$ cat config.mk
export PLATFORM = asap7
export DESIGN_NAME = serial_adder_ctrl
export DESIGN_NICKNAME = d
export VERILOG_FILES = /design/src/rtl/serial_add_pkg.sv /design/src/rtl/full_adder_struct.sv /design/src/rtl/half_adder.sv /design/src/rtl/serial_adder_ctrl.sv
export SDC_FILE = /design/constraint.sdc
export NUM_CORES = 1
export LEC_CHECK = 0
export CAP_MARGIN = 20
export CORE_ASPECT_RATIO = 0.5
export CORE_MARGIN = 1
export CORE_UTILIZATION = 30
export CORNER = WC
export DETAILED_ROUTE_END_ITERATION = 12
export DONT_BUFFER_PORTS = 1
export PLACE_DENSITY_LB_ADDON = 0.1
export RECOVER_POWER = 50
export SLEW_MARGIN = 0
export SYNTH_ARGS = -nofsm -noshare
export SYNTH_HDL_FRONTEND = slang
export SYNTH_SLANG_ARGS = --single-unit
$ cat constraint.sdc
# times in ps, capacitances in fF
create_clock -name clk -period 360 [get_ports clk]
set_input_delay 18 -clock clk [delete_from_list [all_inputs] [get_ports clk]]
set_output_delay 18 -clock clk [all_outputs]
set_load 2 [all_outputs]
$ cat src/rtl/serial_add_pkg.sv
// Shared types and sizing helpers for the bit-serial adder controller.
// Holds the FSM state encoding, the default operand width and the counter sizing.
package serial_add_pkg;

    typedef enum logic [1:0] {
        IDLE = 2'd0,
        RUN  = 2'd1,
        DONE = 2'd2
    } state_t;

    localparam int DEFAULT_WIDTH = 8;

    // Counter must hold 0..WIDTH-1 and still be at least one bit wide for WIDTH=1.
    function automatic int cnt_width(input int width);
        return $clog2(width + 1);
    endfunction

endpackage

$ cat src/rtl/full_adder_struct.sv
// Structural one-bit full adder made of two half adders; the per-bit datapath
// shared by every bit position of the serial adder.
module full_adder_struct (
    input  logic a,
    input  logic b,
    input  logic cin,
    output logic sum,
    output logic cout
);

    logic s0;
    logic c0;
    logic c1;

    half_adder u_ha0 (
        .a     (a),
        .b     (b),
        .sum   (s0),
        .carry (c0)
    );

    half_adder u_ha1 (
        .a     (s0),
        .b     (cin),
        .sum   (sum),
        .carry (c1)
    );

    // Both half-adder carries can never be high together, so OR is exact.
    assign cout = c0 | c1;

endmodule

$ cat src/rtl/half_adder.sv
// One-bit half adder; building block of full_adder_struct.
module half_adder (
    input  logic a,
    input  logic b,
    output logic sum,
    output logic carry
);

    assign sum   = a ^ b;
    assign carry = a & b;

endmodule

$ cat src/rtl/serial_adder_ctrl.sv
// Bit-serial WIDTH-bit adder: sequences one full adder over WIDTH cycles, LSB first,
// with a start/busy/done handshake and registered sum/cout that hold between results.
module serial_adder_ctrl
    import serial_add_pkg::*;
#(
    parameter int WIDTH = DEFAULT_WIDTH
) (
    input  logic             clk,
    input  logic             rst_n,
    input  logic             start,
    input  logic [WIDTH-1:0] a,
    input  logic [WIDTH-1:0] b,
    input  logic             cin,
    output logic             busy,
    output logic             done,
    output logic [WIDTH-1:0] sum,
    output logic             cout
);

    localparam int               CNT_W    = cnt_width(WIDTH);
    localparam logic [CNT_W-1:0] CNT_LAST = CNT_W'(WIDTH - 1);

    state_t           state_reg;
    state_t           state_next;
    logic [WIDTH-1:0] a_sh_reg;
    logic [WIDTH-1:0] a_sh_next;
    logic [WIDTH-1:0] b_sh_reg;
    logic [WIDTH-1:0] b_sh_next;
    logic [WIDTH-1:0] res_reg;
    logic [WIDTH-1:0] res_next;
    logic [WIDTH-1:0] res_shift;
    logic [WIDTH-1:0] sum_reg;
    logic [WIDTH-1:0] sum_next;
    logic             carry_reg;
    logic             carry_next;
    logic             cout_reg;
    logic             cout_next;
    logic [CNT_W-1:0] cnt_reg;
    logic [CNT_W-1:0] cnt_next;
    logic             load;
    logic             fa_sum;
    logic             fa_cout;
    logic             res_lsb_unused;

    full_adder_struct u_fa (
        .a    (a_sh_reg[0]),
        .b    (b_sh_reg[0]),
        .cin  (carry_reg),
        .sum  (fa_sum),
        .cout (fa_cout)
    );

    // Result register shifts right with the new sum bit entering at the MSB.
    generate
        for (genvar gi = 0; gi < WIDTH - 1; gi++) begin : g_res_shift
            assign res_shift[gi] = res_reg[gi+1];
        end
    endgenerate
    assign res_shift[WIDTH-1] = fa_sum;

    // The oldest bit falls off the end of the shift and never reaches sum.
    assign res_lsb_unused = res_reg[0];

    always_comb begin
        state_next = state_reg;
        a_sh_next  = a_sh_reg;
        b_sh_next  = b_sh_reg;
        res_next   = res_reg;
        sum_next   = sum_reg;
        carry_next = carry_reg;
        cout_next  = cout_reg;
        cnt_next   = cnt_reg;
        load       = 1'b0;

        case (state_reg)
            IDLE: begin
                if (start) begin
                    load       = 1'b1;
                    state_next = RUN;
                end
            end
            RUN: begin
                a_sh_next  = a_sh_reg >> 1;
                b_sh_next  = b_sh_reg >> 1;
                res_next   = res_shift;
                carry_next = fa_cout;
                cnt_next   = cnt_reg + 1'b1;
                if (cnt_reg == CNT_LAST) begin
                    state_next = DONE;
                    sum_next   = res_shift;
                    cout_next  = fa_cout;
                end
            end
            DONE: begin
                if (start) begin
                    load       = 1'b1;
                    state_next = RUN;
                end else begin
                    state_next = IDLE;
                end
            end
            default: begin
                state_next = IDLE;
            end
        endcase

        if (load) begin
            a_sh_next  = a;
            b_sh_next  = b;
            res_next   = '0;
            carry_next = cin;
            cnt_next   = '0;
        end
    end

    always_ff @(posedge clk) begin
        if (!rst_n) begin
            state_reg <= IDLE;
            a_sh_reg  <= '0;
            b_sh_reg  <= '0;
            res_reg   <= '0;
            sum_reg   <= '0;
            carry_reg <= 1'b0;
            cout_reg  <= 1'b0;
            cnt_reg   <= '0;
        end else begin
            state_reg <= state_next;
            a_sh_reg  <= a_sh_next;
            b_sh_reg  <= b_sh_next;
            res_reg   <= res_next;
            sum_reg   <= sum_next;
            carry_reg <= carry_next;
            cout_reg  <= cout_next;
            cnt_reg   <= cnt_next;
        end
    end

    // Status flags decode straight from the state register, so they are glitch-free.
    assign busy = (state_reg == RUN);
    assign done = (state_reg == DONE);
    assign sum  = sum_reg;
    assign cout = cout_reg;

endmodule
=== After elaboration in Yosys (flattened, before gate mapping) ===
Cells that the tools add are included.

* $add $sub $neg: 1
* Equality and inequality tests: 5
* Multiplexer cells: 12
* Bitwise logic cells: 6
* Reduce and logical (&&, ||, !) cells: 6

{| class="wikitable"
|+ Operators by type and width
! operator !! count
|-
| $mux 8 || 4
|-
| $pmux 2 s3 || 1
|-
| $mux 1 || 5
|-
| $add 4x1->4 const B || 1
|-
| $eq 4x3->1 const B || 1
|-
| $mux 2 || 2
|-
| $reduce_and 2->1 || 2
|-
| $reduce_or 2->1 || 2
|-
| $and 1x1->1 || 2
|-
| $eq 2x1->1 const B || 1
|-
| $eq 2x2->1 const B || 1
|-
| $logic_not 2->1 || 1
|-
| $ne 2x1->1 const B || 1
|-
| $ne 2x2->1 const B || 1
|-
| $reduce_bool 2->1 || 1
|-
| $xor 1x1->1 || 2
|-
| $not 1->1 || 1
|-
| $or 1x1->1 || 1
|}

* Register bits after elaboration: 40
* Input bits: 20
* Output and inout port bits: 11
* Word-level logic and storage cells: 38

=== Depth between registers and ports, before layout ===
* Word-level depth: 5
* Mapped depth: 7
* Gate-level depth less buffers: 5

=== Cells and area by module ===
Synthesis repeated with hierarchy kept, for this count alone.

* Cells, all modules: 192
* Area, all modules: 28.008 um^2

{| class="wikitable"
|+ Modules (own cells, without submodules)
! module !! times used !! cells each !! area each (um^2) !! sequential area each (um^2)
|-
| serial_adder_ctrl || 1 || 187 || 27.308 || 11.372
|-
| half_adder || 2 || 2 || 0.262 || 0.000
|-
| full_adder_struct || 1 || 1 || 0.175 || 0.000
|}

=== Worst setup path after synthesis ===
OpenSTA, ideal clock, no wires.

* Path type: register -> register
* Start: reg cnt_reg[0]
* End: reg cout_reg, in the netlist cout
* Library setup time: 26.8 ps
* Arrival: 363.8 ps
* Required time: 333.2 ps
* Slack: -30.6 ps
* Cell stages (with the launch flop): 8
* Buffers on the path: 3
* Period minus slack after synthesis: 390.6 ps
* Path through: DFFHQNx1 -> OR2x2 -> OR5x1 -> BUFx6f -> BUFx12f -> NAND2x1 -> OA211x2 -> BUFx6f

* Longest elaborated chain between the ends: 2

{| class="wikitable"
|+ Ends and longest elaborated chain
! what !! line !! RTL
|-
| start: declaration || serial_adder_ctrl.sv:38 || <nowiki>logic [CNT_W-1:0] cnt_reg;</nowiki>
|-
| start signal: assignment || serial_adder_ctrl.sv:134 || <nowiki>cnt_reg <= cnt_next;</nowiki>
|-
| $eq 4x3->1 || serial_adder_ctrl.sv:88 || <nowiki>if (cnt_reg == CNT_LAST) begin</nowiki>
|-
| $reduce_and 2->1 (no line) || n/a ||
|-
| end signal: assignment || serial_adder_ctrl.sv:133 || <nowiki>cout_reg <= cout_next;</nowiki>
|-
| end: declaration || serial_adder_ctrl.sv:36 || <nowiki>logic cout_reg;</nowiki>
|}

No other way between the ends.
A chain may end at the register's enable or synchronous reset.

=== Final worst setup path ===
* Start: reg state_reg[0]
* End: reg b_sh_reg[7]

* Longest elaborated chain between the ends: 4
* Elaborated cells on any way between the ends: 7
* Those cells by class: 2 x eq/ne; 2 x mux; 3 x reduce/logical

{| class="wikitable"
|+ Ends and longest elaborated chain
! what !! line !! RTL
|-
| start: declaration || serial_adder_ctrl.sv:23 || <nowiki>state_t state_reg;</nowiki>
|-
| start signal: assignment || serial_adder_ctrl.sv:127 || <nowiki>state_reg <= state_next;</nowiki>
|-
| $eq 2x2->1 or $logic_not 2->1 (tied branches) || serial_adder_ctrl.sv:75 || <nowiki>case (state_reg)</nowiki>
|-
| $reduce_or 2->1 (no line) || n/a ||
|-
| $mux 1 || n/a ||
|-
| $mux 8 or $reduce_bool 2->1 (tied branches) || n/a ||
|-
| end signal: assignment || serial_adder_ctrl.sv:129 || <nowiki>b_sh_reg <= b_sh_next;</nowiki>
|-
| end: declaration || serial_adder_ctrl.sv:27 || <nowiki>logic [WIDTH-1:0] b_sh_reg;</nowiki>
|}

Several ways; a longest one is shown, not always the timed one.

==> results.md <==
* Crit Path Category: reg2reg
* H-tree levels at 2
* Hpwl dp at 336 microns
* WL/cell at 1.69 microns
* Worst Max-Slew Pin Slew at 152 ps
* # IOs at 31
* Fin nets at 259
* CTS Buf Count at 5
* Hold Violations, Final at 0
* Rows at 24
* GR Util All Layers at 4.77%
* Area growth, synth to finish at 10.1%
* CTS tree: done
* # setup viols final at 0
* Antenna Nets Post-Route at 0
* Die height at 8.74 microns
* Placed Area at 26.9 sq um
* Post-synth top flop: DFFHQNx1
* DRC Markers at 0
* Setup TNS at 0 ps
* Fin crit share at 98.2%
* PwrDens at 7070 nW/um^2
* Critical Path AT at 415 ps
* Clock skew at 6.03 ps
* Most common cell in the netlist: DFFHQNx1
* First-pass GRT wire length at 803 microns
* Max_cap viols at 0
* Syn Area/Cell at 0.126 sq um
* Reg2Reg Depth at 7
* Non-Filler Cell Area, Final at 30.0 sq um
* Largest net degree at the start of global routing at 30
* Final wirelength at 486 microns
* Seq cells post-synth at 39
* CORE AREA at 87.1 sq um
* Share of the synthesized area in the top cell type at 41.7%
* R2r startpoint: state_reg[0]
* Post-synthesis compound-gate area fraction at 25.7%
* Sequential-to-total area share from yosys stat at 41.7%
* First DRT Iteration DRCs at 34
* Clk pin slew, worst setup/hold paths at 37 ps
* Post-Layout Cell Count at 287
* Synth unique cells at 24
* Synth area leader: DFFHQNx1
* Via count at 1,803
* Critical Path End Type: flip-flop
* Synth Instances at 216
* Routability congestion estimate at 0.498
* CP required at 422 ps
* Critical path origin: state_reg[0]
* Die width at 15.5 microns
* RSZ-0062 raised after global routing: yes
* Vias in the first global route at 1,785
* Critical path fanouts, max at 10
* Worst hold stages at 4
* Min-delay worst type: in2reg
* Post-synth top cells: 39 x DFFHQNx1, 34 x INVx1, 22 x OA21x2, 19 x BUFx2, 18 x OA211x2
* Starting Density at 31.3%
* Vias per cell at 6.28
* Post-synthesis xor/xnor area fraction at 0.589%
* Smallest hold slack at 6.32 ps
* FF-to-FF setup slack at 7 ps
* Share of layout cells above drive strength 1 at 43.1%
* Synth area leaders: DFFHQNx1 42%, OA21x2 8.2%, OA211x2 7.7%
* Clk root buf: BUFx4
* # diodes at 0
* Final Max Tran Viols at 0
* Clock Tree Buf Depth at 2
* Number of iterations in the first detailed-routing pass at 2
* Layout fillers at 455
* Post-Syn Area at 27.3 sq um
* Worst-skew pair later-pin latency at 83 ps
* Design Power at 0.212 mW
* Fmax at 2.83 GHz
* FFs w/ async S/R, synth at 0%
* Sinks on Clock Net at 39
* Simple-gate share of the synthesized area at 14.0%
* Main combinational cell family by area after synthesis: compound AO/OA/AOI/OAI gates
* Maximum VDD drop at 1900 uV
* Synthesized Nets at 237
* Startpoint Class: flip-flop
* Total gr overflow at 0
* Ys Warns at 1
* LEAKAGE at 386 nW
* Slew headroom at 52.6%
* Min-delay src: a[3]
* Status: complete, no violations
* Crit path time final at 353 ps
* Placed cell count at 248
* Adder-Cell Fraction of Synth Area at 0.749%
* Die footprint at 135 sq um
* Port-buffer cells at 0
==> worst paths after layout <==
| check | endpoint |
|---|---|
| setup / recovery | b_sh_reg[7] |
| hold / removal | a_sh_reg[3] |
| setup reg to reg | b_sh_reg[7] |
| hold reg to reg | b_sh_reg[1] |
==> timing repair <==
action,4_1_cts,5_1_grt
resized for setup,0,1
endpoints found under the hold margin,31,0
hold buffers,29,0
setup buffers,0,2
endpoints found under the setup margin,0,2
==> where the power goes <==
group | switching, mW | leakage, nW | internal, mW
registers | 0.00233 | 103 | 0.108
clock network | 0.0365 | 15.3 | 0.0311
logic | 0.0161 | 268 | 0.0181
total | 0.0549 | 386 | 0.157
==> stage by stage <==
| stage | setup WS (ps) | utilization [%] |
|---|---|---|
| final | 6.58 | 34.4 |
| after detailed placement | 30.3 | 30.8 |
| after global placement | 30.7 | 30.8 |
| after floorplan | -30.5 | - |
| after CTS | 7.38 | 34.3 |
| after global routing | -3.76 | 34.4 |
==> layout by cell type (no fill, tap or decap), types with 2 or more instances in the layout <==
| master | Yosys | final |
|---|---|---|
| BUFx2 | 19 | 40 |
| DFFHQNx1 | 39 | 39 |
| INVx1 | 34 | 34 |
| OA21x2 | 22 | 22 |
| OA211x2 | 18 | 18 |
| AO21x1 | 15 | 15 |
| NAND2x1 | 11 | 11 |
| OR3x1 | 9 | 9 |
| AND3x1 | 9 | 9 |
| OAI21x1 | 7 | 7 |
| AND2x2 | 6 | 6 |
| NOR2x1 | 5 | 5 |
| BUFx4 | 1 | 5 |
| BUFx6f | 9 | 3 |
| BUFx3 | 1 | 3 |
| AO32x1 | 2 | 2 |
| AOI22x1 | 2 | 2 |
==> logic make-up (layout without fill, tap and decap cells) <==
family | Yosys count | in the layout
AOI/OAI and AO/OA | 66 | 66
xor gates and xnor gates | 1 | 1
adders and majority gates | 1 | 1
buffers and inverters | 66 | 89
DFF | 39 | 39
and+or+nand+nor | 43 | 43
==> critical path, stage by stage, from the launching register on <==
cell,delay [ps]
DFFHQNx1,92
BUFx3,49
AND2x2,41
BUFx2,44
NOR2x1,19
AO21x1,26
BUFx2,26
AND3x1,35
==> final cells by class <==
cell class / instances / area, sq um / share of cell area, %
inverter: 35 / 1.55 / 5.15
multi-input combinational: 111 / 11.2 / 37.3
clock inverter: 2 / 0.175 / 0.583
tap: 48 / 1.40 / 4.66
timing repair buffer: 46 / 3.62 / 12.1
clock buffer: 6 / 0.714 / 2.38
sequential: 39 / 11.4 / 37.9
==> layer usage <==
metal | GRT usage, % | vias to the layer above | wire length [microns]
M7 | 0 | - | 0
M6 | 0 | 0 | 0
M5 | 2.19 | 0 | 23
M4 | 2.15 | 25 | 41
M3 | 8.40 | 80 | 197
M2 | 10.7 | 961 | 224
M1 | - | 737 | -
Power figures use the tool's default switching activity.
